[config.mk]
export PLATFORM = ihp-sg13g2
export DESIGN_NAME = multi_counter_display_flat
export DESIGN_NICKNAME = d
export VERILOG_FILES = /design/src/rtl/multi_counter_display_if.sv /design/src/rtl/multi_counter_display.sv /design/src/flat_wrapper.sv
export SDC_FILE = /design/constraint.sdc
export NUM_CORES = 1
export LEC_CHECK = 0
export BUFFER_PORTS_ARGS = -buffer_cell sg13g2_buf_2
export CORE_MARGIN = 25
export CORE_UTILIZATION = 40
export DETAILED_ROUTE_END_ITERATION = 8
export PLACE_DENSITY = 0.57
export SLEW_MARGIN = 20
export SYNTH_ARGS = -nofsm -noshare
export SYNTH_HDL_FRONTEND = slang
export SYNTH_SLANG_ARGS = --single-unit
[constraint.sdc]
create_clock -name clk -period 1 [get_ports clk]
set_input_delay 0.1 -clock clk [delete_from_list [all_inputs] [get_ports clk]]
set_output_delay 0.1 -clock clk [all_outputs]
set_load 0.01 [all_outputs]
[src/rtl/multi_counter_display_if.sv]
// Control and display bus of the counter bank: count/load/clear/capture controls in,
// scanned snapshot display and sticky boundary flags out.
interface multi_counter_display_if #(
    parameter int WIDTH    = 8,
    parameter int CHANNELS = 4
);
    localparam int SELW = $clog2(CHANNELS);

    logic [CHANNELS-1:0] ci;
    logic                up;
    logic                ld;
    logic [SELW-1:0]     ld_sel;
    logic [WIDTH-1:0]    ld_val;
    logic                clr;
    logic                cap;
    logic                hold;
    logic [WIDTH-1:0]    dsp;
    logic [SELW-1:0]     dsp_sel;
    logic [CHANNELS-1:0] bflag;

    // Controls are level-sampled on every rising clk edge; there is no handshake back-pressure.
    modport master (
        output ci, up, ld, ld_sel, ld_val, clr, cap, hold,
        input  dsp, dsp_sel, bflag
    );

    modport slave (
        input  ci, up, ld, ld_sel, ld_val, clr, cap, hold,
        output dsp, dsp_sel, bflag
    );
endinterface

[src/rtl/multi_counter_display.sv]
// Bank of up/down counters with sticky boundary flags, a capture-on-strobe snapshot stage
// and a free-running scan that time-multiplexes the snapshots onto one display bus.
module multi_counter_display #(
    parameter int WIDTH    = 8,
    parameter int CHANNELS = 4,
    parameter int SAT      = 0,
    parameter int SCAN_DIV = 4
) (
    input  logic                   clk,
    input  logic                   rst,
    multi_counter_display_if.slave bus
);
    localparam int SELW = $clog2(CHANNELS);
    localparam int DIVW = (SCAN_DIV > 1) ? $clog2(SCAN_DIV) : 1;
    localparam logic [WIDTH-1:0] MAX      = {WIDTH{1'b1}};
    localparam logic [SELW-1:0]  LAST_SEL = SELW'(CHANNELS - 1);
    localparam logic [DIVW-1:0]  LAST_DIV = DIVW'(SCAN_DIV - 1);

    logic [WIDTH-1:0]    cnt   [CHANNELS];
    logic [WIDTH-1:0]    cnt_d [CHANNELS];
    logic [WIDTH-1:0]    snap  [CHANNELS];
    logic [CHANNELS-1:0] bflag_q;
    logic [CHANNELS-1:0] bflag_d;
    logic [SELW-1:0]     sel_q;
    logic [DIVW-1:0]     div_q;
    logic                capture;

    assign capture = bus.cap & ~bus.hold;

    // Per-channel priority: clear, then load of this channel, then count, else hold.
    // An out-of-range ld_sel matches no channel, so that load simply has no effect.
    always_comb begin
        bflag_d = bflag_q;
        for (int i = 0; i < CHANNELS; i++) begin
            cnt_d[i] = cnt[i];
            if (bus.clr) begin
                cnt_d[i]   = '0;
                bflag_d[i] = 1'b0;
            end else if (bus.ld && (bus.ld_sel == SELW'(i))) begin
                cnt_d[i]   = bus.ld_val;
                bflag_d[i] = 1'b0;
            end else if (bus.ci[i]) begin
                if (bus.up) begin
                    if (cnt[i] == MAX) begin
                        bflag_d[i] = 1'b1;
                        cnt_d[i]   = (SAT != 0) ? MAX : '0;
                    end else begin
                        cnt_d[i] = cnt[i] + WIDTH'(1);
                    end
                end else begin
                    if (cnt[i] == '0) begin
                        bflag_d[i] = 1'b1;
                        cnt_d[i]   = (SAT != 0) ? '0 : MAX;
                    end else begin
                        cnt_d[i] = cnt[i] - WIDTH'(1);
                    end
                end
            end
        end
    end

    // Snapshots take the pre-edge counter values; clr does not touch them.
    always_ff @(posedge clk) begin
        if (!rst) begin
            for (int i = 0; i < CHANNELS; i++) begin
                cnt[i]  <= '0;
                snap[i] <= '0;
            end
            bflag_q <= '0;
        end else begin
            for (int i = 0; i < CHANNELS; i++) begin
                cnt[i] <= cnt_d[i];
                if (capture) begin
                    snap[i] <= cnt[i];
                end
            end
            bflag_q <= bflag_d;
        end
    end

    // Scan runs regardless of every control except reset.
    always_ff @(posedge clk) begin
        if (!rst) begin
            div_q <= '0;
            sel_q <= '0;
        end else if (div_q == LAST_DIV) begin
            div_q <= '0;
            sel_q <= (sel_q == LAST_SEL) ? '0 : sel_q + SELW'(1);
        end else begin
            div_q <= div_q + DIVW'(1);
        end
    end

    assign bus.dsp     = snap[sel_q];
    assign bus.dsp_sel = sel_q;
    assign bus.bflag   = bflag_q;
endmodule

[src/flat_wrapper.sv]
// flat-port wrapper written by rule: the top's interface ports become plain ports
module multi_counter_display_flat 
#(
    parameter int WIDTH    = 8,
    parameter int CHANNELS = 4,
    parameter int SAT      = 0,
    parameter int SCAN_DIV = 4
)
  (clk, rst, bus_ci, bus_up, bus_ld, bus_ld_sel, bus_ld_val, bus_clr, bus_cap, bus_hold, bus_dsp, bus_dsp_sel, bus_bflag);
  multi_counter_display_if #(.WIDTH(WIDTH), .CHANNELS(CHANNELS)) bus_i ();
  input  logic clk;
  input  logic rst;
  input wire logic [$bits(bus_i.ci)-1:0] bus_ci;
  input wire logic [$bits(bus_i.up)-1:0] bus_up;
  input wire logic [$bits(bus_i.ld)-1:0] bus_ld;
  input wire logic [$bits(bus_i.ld_sel)-1:0] bus_ld_sel;
  input wire logic [$bits(bus_i.ld_val)-1:0] bus_ld_val;
  input wire logic [$bits(bus_i.clr)-1:0] bus_clr;
  input wire logic [$bits(bus_i.cap)-1:0] bus_cap;
  input wire logic [$bits(bus_i.hold)-1:0] bus_hold;
  output wire logic [$bits(bus_i.dsp)-1:0] bus_dsp;
  output wire logic [$bits(bus_i.dsp_sel)-1:0] bus_dsp_sel;
  output wire logic [$bits(bus_i.bflag)-1:0] bus_bflag;
  assign bus_i.ci = bus_ci;
  assign bus_i.up = bus_up;
  assign bus_i.ld = bus_ld;
  assign bus_i.ld_sel = bus_ld_sel;
  assign bus_i.ld_val = bus_ld_val;
  assign bus_i.clr = bus_clr;
  assign bus_i.cap = bus_cap;
  assign bus_i.hold = bus_hold;
  assign bus_dsp = bus_i.dsp;
  assign bus_dsp_sel = bus_i.dsp_sel;
  assign bus_bflag = bus_i.bflag;
  multi_counter_display #(.WIDTH(WIDTH), .CHANNELS(CHANNELS), .SAT(SAT), .SCAN_DIV(SCAN_DIV)) u_core (.clk(clk), .rst(rst), .bus(bus_i));
endmodule
==> results.tsv, run 1 <==
metric	value	unit
layout-drive-gt1-share	14.8	%
die-area	36500	µm²
routabilityCongestion	0.498	
fin_util	52.5	%
layout_min_cycle_time	1.01	ns
synth_cell_type_count	35	
slew_violations	0	
hold_viol	0	
synth_common_cells	dfrbpq_1 (74), o21ai_1 (61), nand3_1 (48)	
taps	0	
syn-cell-area	7970	µm²
nets	691	
cp_max_fo	8	
worst_slack	-0.00974	ns
endpoint_kind	output pin	
worst_hold_path_type	input port to flip-flop	
insertion_delay	0.29	ns
n_antenna_cell	0	
cts_buffer_depth	2	
drt-total-wl	17500	µm
coreArea	19100	µm²
rsz0062_at_grt	true	
start_util	41.6	%
yosys.area_share.simple	25.0	%
rows	36	
ys_ff_latch	74	
leakagePower	618	nW
fmax	990	MHz
overflow	0	
yosysTopAreaCell	dfrbpq_1	
syn_avg_cell_area	16.0	µm²
fillers	1114	
drv_fanout	1	
fin_skew	0.00470	ns
grt_use_total	6.58	%
synth_cells	497	
relSlewSlack	92.3	%
path_clk_slew	0.03	ns
dp_hpwl	13700	µm
synthDominantCellAreaShare	45.5	%
grt_pass1_vias	4138	
dieWidth	191	µm
violations	fanout limit, setup timing	
synth_comb_area_leader	simple AND/OR/NAND/NOR gates	
cts_inserted_buffers	17	
htree_levels	4	
muxShareOfSynthArea	3.83	%
ir_worst_vdd	18800	µV
setup_viol	3	
antenna_found_initial	0	
cts_sinks	74	
synth_area_leaders	dfrbpq_1 (46%), o21ai_1 (6.9%), nand3_1 (5.5%)	
worstPathRequired	0.90	ns
yosys_warnings	1	
synth_compound_area_share	12.6	%
first_pass_iters	4	
yosysMostFrequentCell	dfrbpq_1	
cts_root_buf	buf_8	
synth_ff_type	dfrbpq_1	
num_io_pins	35	
fp.dieH	191	µm
port_buffers	34	
area_delta_synth_final	26.2	%
maxCapViolations	0	
p_per_area	824	nW/µm²
path_class	flip-flop to output pin	
tritoncts	done	
vias_per_cell	5.94	
worst_pin_slew	0.193	ns
start_kind	flip-flop	
drc	0	
grt_first_pass_wirelength	27100	µm
min_period_over_period	101	%
setup_tns	-0.0173	ns
drt-wirelength-per-cell	25.9	µm
grt_max_degree	17	
arrival	0.91	ns
outcome	finished with violations	
first_iter_violations	225	
synth-xor-area-share	4.56	%
antenna_left	0	
vias	4003	
ys_seq_area_share	45.5	%
## cell type report
type	instances	area, µm²	share of cell area [%]
clock buffers	17	749	7.45
multi-input cells	331	3690	36.7
repair buffers	130	1170	11.7
clock inverters	6	32.7	0.325
tie cells	74	537	5.34
flip-flops and latches	74	3650	36.3
inverters	42	229	2.27
## worst paths after layout
kind / from / endpoint / slack, ns / depth (start not counted)
worst min register to register: u_core.div_q[0]$_SDFF_PP0_ / u_core.div_q[0]$_SDFF_PP0_ / 0.28 / 1
worst max-delay path: flip-flop / bus_dsp[4] / -0.01 / 3
worst min-delay path: bus_ld_val[1] / u_core.cnt[0][25]$_SDFFE_PP0P_ / 0.04 / 3
worst max register to register: u_core.cnt[0][2]$_SDFFE_PP0P_ / u_core.bus.bflag[0]$_SDFFE_PP0P_ / 0.01 / 4
## per-stage QoR
step / instances / cell area (µm²) / total power, mW / hold slack (ns) / setup slack (ns)
floorplan: 570 / 8500 / 4.66 / 0.206 / -0.000476
global placement: 647 / 9140 / 4.87 / 0.275 / -0.0616
detailed placement: 647 / 9140 / 4.88 / 0.279 / -0.0792
CTS: 671 / 9950 / 8.33 / 0.0286 / -0.0709
global route: 674 / 10100 / 8.56 / 0.0559 / -0.0862
finish: 674 / 10100 / 8.29 / 0.0433 / -0.00974
## timing repair
item	4_1_cts	5_1_grt
endpoints found under the hold margin	1	0
cloned	0	0
setup buffers	0	4
hold buffers	1	0
pin swaps	1	18
setup endpoints to repair	9	26
resized for setup	3	21
## report_power, final
| group | internal (mW) | switching (mW) |
|---|---|---|
| clock | 2.41 | 0.997 |
| combinational | 0.297 | 0.392 |
| sequential | 4.14 | 0.0563 |
| total | 6.84 | 1.45 |
## metal layers
metal	up-vias	routed length (µm)	global-route usage, %
Metal3	106	8180	11.0
Metal4	0	582	0.0367
Metal5	-	0	0
Metal2	1789	8730	15.8
Metal1	2108	-	-
## state kept, by name, summed over array words and instances (netlist names), named ones only
| name | flops |
|---|---|
| u_core.bus.bflag | 4 |
| u_core.cnt | 32 |
| u_core.snap | 32 |
| u_core.bus.dsp_sel | 2 |
| u_core.div_q | 2 |
## cells by family (layout without fill, tap and decap cells)
family	after synthesis	count (layout)
and+or+nand+nor	196	196
buffers and inverters	91	195
other	1	74
xor gates and xnor gates	25	25
DFF	74	74
muxes	8	8
AOI/OAI and AO/OA	102	102
## cell usage in the layout, fill, tap and decap left out, types with 12 or more instances in the layout
cell type,synthesis,layout
a21oi_1,19,19
and2_1,23,23
buf_1,35,74
buf_16,1,17
buf_2,10,45
dfrbpq_1,74,62
dfrbpq_2,0,12
inv_1,42,48
nand3_1,48,48
nor2_1,17,17
nor3_1,21,21
nor4_1,26,24
o21ai_1,61,61
tiehi,1,74
xnor2_1,18,18
## worst max-delay path: stages, from the launching register on
cell and delay (ns):
dfrbpq_2 0.20, buf_16 0.09, mux4_1 0.23, buf_2 0.09
(Power assumes the default switching activity.)
==> run 2, diff against run 1 <==
--- a/config.mk
+++ b/config.mk
@@ -5,12 +5,15 @@
 export SDC_FILE = /design/constraint.sdc
 export NUM_CORES = 1
 export LEC_CHECK = 0
+export ABC_AREA = 1
 export BUFFER_PORTS_ARGS = -buffer_cell sg13g2_buf_2
 export CORE_MARGIN = 25
 export CORE_UTILIZATION = 40
 export DETAILED_ROUTE_END_ITERATION = 8
+export GPL_ROUTABILITY_DRIVEN = 0
 export PLACE_DENSITY = 0.57
 export SLEW_MARGIN = 20
 export SYNTH_ARGS = -nofsm -noshare
 export SYNTH_HDL_FRONTEND = slang
 export SYNTH_SLANG_ARGS = --single-unit
+export TNS_END_PERCENT = 10
==> run 2 against run 1 <==
Area after synthesis shrank 2.6%. Cell area shrank 2.2%. The run still ends with fanout limit, setup timing unresolved. Clock skew is essentially flat. Worst hold slack lost 0.018 ns.
==> results.tsv, run 2 <==
metric	value	unit
outcome	finished with violations	
violations	fanout limit, setup timing	
layout-drive-gt1-share	17.0	%
slew_violations	0	
dp_hpwl	13700	µm
ir_worst_vdd	6400	µV
ys_ff_latch	74	
endpoint_kind	flip-flop	
yosysTopAreaCell	dfrbpq_1	
synth_cell_type_count	28	
area_delta_synth_final	26.7	%
min_period_over_period	102	%
layout_commonest_cell	nand2_1	
worst_pin_slew	0.331	ns
die-area	35800	µm²
n_antenna_cell	0	
cpMostUsedCell	nand3_1	
start_kind	flip-flop	
fin_skew	0.00445	ns
drv_fanout	1	
final_cell_area	9830	µm²
relSlewSlack	86.8	%
yosys_warnings	1	
vias	4105	
path_clk_slew	0.03	ns
fin_cells	722	
ys_seq_area_share	46.7	%
grt_use_total	6.59	%
synth_common_cells	nand2_1 (90), dfrbpq_1 (74), nand3_1 (59)	
dieWidth	189	µm
path_class	flip-flop to flip-flop	
port_buffers	34	
fillers	1137	
synth_cells	542	
coreArea	18900	µm²
r2r_slack	-0.02	ns
dp_slack	-0.0461	ns
fp.dieH	189	µm
first_iter_violations	229	
num_io_pins	35	
hold_viol	0	
maxCapViolations	0	
nets	739	
grt_max_degree	17	
r2r.worst_path.cells	8	
hold_depth	3	
cts_inserted_buffers	17	
fmax	981	MHz
syn-cell-area	7760	µm²
antenna_left	0	
holdWs	0.0254	ns
ctsHoldBuffers	0	
max_stage_delay	0.19	ns
first_pass_iters	4	
overflow	0	
worst_slack	-0.0191	ns
setup_viol	8	
worst_hold_path_type	input port to flip-flop	
cts_root_buf	buf_8	
htree_levels	4	
vias_per_cell	5.69	
cts_buffer_depth	2	
yosysMostFrequentCell	nand2_1	
start_util	41.1	%
cts_sinks	74	
cp_cell_sequence	buf_2, nor3_2, buf_2, buf_1, nand3_1, nand3_1, nand3_1, a21oi_1	
worstPathRequired	1.17	ns
arrival	1.19	ns
synthDominantCellAreaShare	46.7	%
antenna_found_initial	0	
rsz0062_at_grt	true	
grt_first_pass_wirelength	26900	µm
drt-total-wl	17100	µm
p_per_area	836	nW/µm²
placed_cell_area	8860	µm²
synth_ff_type	dfrbpq_1	
tritoncts	done	
drt-wirelength-per-cell	23.7	µm
layout_common_cells	nand2_1 (79), tiehi (74), dfrbpq_1 (61)	
layout_min_cycle_time	1.02	ns
synth_area_leaders	dfrbpq_1 (47%), nand2_1 (8.4%), nand3_1 (6.9%)	
cp_max_fo	3	
leakagePower	611	nW
rows	36	
taps	0	
grt_pass1_vias	4178	
drc	0	
syn_avg_cell_area	14.3	µm²
place_inst	691	
crit_slowest_cell	dfrbpq_2	
insertion_delay	0.29	ns
[run 2: cell type report]
cell class,count,area (µm²),area share [%]
Clock buffer,17,749,7.62
Clock inverter,6,32.7,0.332
Inverter,56,314,3.19
Multi-Input combinational cell,382,3560,36.2
Sequential cell,74,3650,37.1
Tie cell,74,537,5.46
Timing Repair Buffer,113,991,10.1
[run 2: worst paths after layout]
path | startpoint | endpoint
max | u_core.cnt[0][16]$_SDFFE_PP0P_ | u_core.cnt[0][20]$_SDFFE_PP0P_
min | rst | u_core.bus.dsp_sel[1]$_SDFFE_PN0P_
max reg2reg | u_core.cnt[0][16]$_SDFFE_PP0P_ | u_core.cnt[0][20]$_SDFFE_PP0P_
min reg2reg | u_core.div_q[0]$_SDFF_PP0_ | u_core.div_q[0]$_SDFF_PP0_
[run 2: timing repair]
action,in CTS,in global routing
setup buffers,1,7
endpoints found under the hold margin,0,0
endpoints found under the setup margin,10,25
pin swaps,7,9
gates resized for setup,15,22
[run 2: through the flow]
| stage | utilization [%] | TNS (ns) | power, mW |
|---|---|---|---|
| global placement | 46.9 | -0.0358 | 4.78 |
| CTS | 51.5 | -0.247 | 8.24 |
| global route | 52.1 | -0.924 | 8.47 |
| detailed placement | 47.0 | -0.0947 | 4.79 |
| finish | 52.1 | -0.0724 | 8.22 |
| floorplan | - | 0 | 4.59 |
[run 2: kinds of logic after synthesis]
| logic type | after synthesis | share of synthesized area [%] |
|---|---|---|
| flops | 74 | 46.7 |
| compound gates | 131 | 16.2 |
| simple gates | 231 | 25.2 |
| xor+xnor | 20 | 3.74 |
| buf+inv | 85 | 8.04 |
| other cells | 1 | 0.0935 |
[run 2: worst max-delay path, delay by kind of cell (launching register included)]
| kind | cells | cell delay, ns |
|---|---|---|
| and+or+nand+nor | 4 | 0.36 |
| buffers and inverters | 3 | 0.27 |
| DFF | 1 | 0.19 |
| AOI/OAI and AO/OA | 1 | 0.08 |
[run 2: report_power, final]
| part | switching (mW) | internal, mW | total [mW] |
|---|---|---|---|
| logic | 0.388 | 0.230 | 0.618 |
| registers | 0.0548 | 4.13 | 4.18 |
| clock network | 1.01 | 2.41 | 3.42 |
| total | 1.45 | 6.77 | 8.22 |
[run 2: routing by layer]
layer | wire length (µm) | vias up | share of wire, % | global-route usage [%]
Metal5 | 0 | - | 0 | 0
Metal4 | 359 | 0 | 2.1 | 0
Metal3 | 8090 | 67 | 47 | 11.1
Metal2 | 8670 | 1870 | 51 | 15.7
Metal1 | - | 2168 | - | -
==> run 3, diff against run 2 <==
--- a/config.mk
+++ b/config.mk
@@ -9,8 +9,10 @@
 export BUFFER_PORTS_ARGS = -buffer_cell sg13g2_buf_2
 export CORE_MARGIN = 25
 export CORE_UTILIZATION = 40
+export CTS_CLUSTER_SIZE = 4
 export DETAILED_ROUTE_END_ITERATION = 8
 export GPL_ROUTABILITY_DRIVEN = 0
+export HOLD_SLACK_MARGIN = 0.08
 export PLACE_DENSITY = 0.57
 export SLEW_MARGIN = 20
 export SYNTH_ARGS = -nofsm -noshare
==> run 3 against run 2 <==
The run still ends with fanout limit, setup timing unresolved. Count of clock-buffer cells in the layout did not move. Flip-flop and latch count stayed put. Routed wire length increased by 0.25%. Global-route usage hardly changed. Core utilization grew 0.51 points. Die area did not move. Sequential power barely moved. Critical endpoint unchanged. Largest cell class unchanged.
==> results.tsv, run 3 (synthesis results as in run 2) <==
metric	value	unit
drv_fanout	1	
ir_worst_vdd	6400	µV
metal2_usage	15.7	%
cp_max_fo	3	
seqCellArea	3650	µm²
relSlewSlack	86.8	%
path_clk_slew	0.03	ns
rsz0062_at_grt	true	
overflow	0	
arrival	1.19	ns
worstPathRequired	1.17	ns
grt_pass1_vias	4219	
port_buffers	34	
layout_min_cycle_time	1.02	ns
violations	fanout limit, setup timing	
min-delay-start	bus_ld_val[6]	
setup_tns	-0.0808	ns
hold-path-endpoint	u_core.cnt[0][22]$_SDFFE_PP0P_	
worst_slack	-0.0200	ns
grt_max_degree	17	
maxCapViolations	0	
grt_use_metal3	11.2	%
coreArea	18900	µm²
r2r-end	u_core.cnt[0][20]$_SDFFE_PP0P_	
start_util	41.1	%
rows	36	
place_inst	691	
nets	745	
p_per_area	830	nW/µm²
fp.dieH	189	µm
first_pass_iters	4	
cts_inserted_buffers	17	
drc	0	
vias_per_cell	5.69	
layout-drive-gt1-share	16.9	%
fmax	980	MHz
worst_hold_path_type	input port to flip-flop	
die-area	35800	µm²
insertion_delay	0.29	ns
hold_viol	0	
setup_viol	8	
finalPower	8.23	mW
fin_util	52.6	%
antenna_found_initial	0	
vias	4139	
start_kind	flip-flop	
fin_cells	728	
fin_skew	0.00557	ns
dp_hpwl	13700	µm
path_class	flip-flop to flip-flop	
grt_first_pass_wirelength	27000	µm
min_period_over_period	102	%
multi_input_area	3560	µm²
dieWidth	189	µm
r2r.worst_path.cells	8	
tritoncts	done	
n_antenna_cell	0	
cts_buffer_depth	2	
num_io_pins	35	
final_cell_area	9930	µm²
worst_pin_slew	0.330	ns
placed_cell_area	8860	µm²
slew_violations	0	
fillers	1133	
layout_commonest_cell	nand2_1	
reg2reg_from	u_core.cnt[0][16]$_SDFFE_PP0P_	
taps	0	
metal4_usage	0	%
hold_depth	3	
leakagePower	606	nW
antenna_left	0	
cts_sinks	74	
endpoint_kind	flip-flop	
layout_common_cells	nand2_1 (79), tiehi (74), dfrbpq_1 (62)	
drt-total-wl	17200	µm
busiest_layer	Metal2	
first_iter_violations	233	
htree_levels	4	
outcome	finished with violations	
cts_root_buf	buf_8	
r2r_slack	-0.02	ns
grt_use_total	6.61	%
drt-wirelength-per-cell	23.6	µm
area_delta_synth_final	27.9	%
run 3: timing repair:
item,4_1_cts,5_1_grt
hold buffers,6,0
hold endpoints to repair,12,0
setup buffers,1,7
resized for setup,15,23
setup endpoints to repair,10,35
pin swaps,7,9
run 3: final cells by class:
type                    count  area share, %
multi-input cells         382           35.8
clock buffers              17           7.55
clock inverters             6          0.329
inverters                  56           3.16
flip-flops and latches     74           36.7
tie cells                  74           5.41
repair buffers            119           11.0
run 3: per-layer routing:
metal   up-vias  wire [µm]
Metal1     2179          -
Metal3       73       8100
Metal4        0        394
Metal2     1887       8670
Metal5        -          0
run 3: through the flow:
| step | hold slack (ns) | worst slack [ns] |
|---|---|---|
| 2_1_floorplan | 0.232 | 0.0939 |
| 3_3_place_gp | 0.256 | -0.0285 |
| 3_5_place_dp | 0.261 | -0.0461 |
| 4_1_cts | 0.0842 | -0.0386 |
| 5_1_grt | 0.0947 | -0.0990 |
| 6_report | 0.0972 | -0.0200 |
run 3: critical path, cell delays in order, from the launching register on:
cell      delay, ns
dfrbpq_2       0.19
buf_2          0.08
nor3_2         0.13
buf_2          0.12
buf_1          0.07
nand3_1        0.09
nand3_1        0.06
nand3_1        0.08
a21oi_1        0.08
run 3: worst max path at each step:
stage / start / end / slack, ns / cells past startpoint
after global routing: u_core.cnt[0][16]$_SDFFE_PP0P_ / u_core.cnt[0][19]$_SDFFE_PP0P_ / -0.1 / 8
after global placement: bus_up / u_core.cnt[0][23]$_SDFFE_PP0P_ / -0.03 / 9
after CTS: flip-flop / bus_dsp[7] / -0.04 / 5
after detailed placement: bus_up / u_core.cnt[0][23]$_SDFFE_PP0P_ / -0.05 / 9
final: u_core.cnt[0][16]$_SDFFE_PP0P_ / u_core.cnt[0][20]$_SDFFE_PP0P_ / -0.02 / 8
after floorplan: u_core.cnt[0][0]$_SDFFE_PP0P_ / u_core.cnt[0][7]$_SDFFE_PP0P_ / 0.09 / 8
run 3: where the power goes:
| part | internal, mW | switching [mW] |
|---|---|---|
| clock | 2.41 | 1.01 |
| combinational | 0.242 | 0.390 |
| sequential | 4.13 | 0.0543 |
| total | 6.78 | 1.46 |
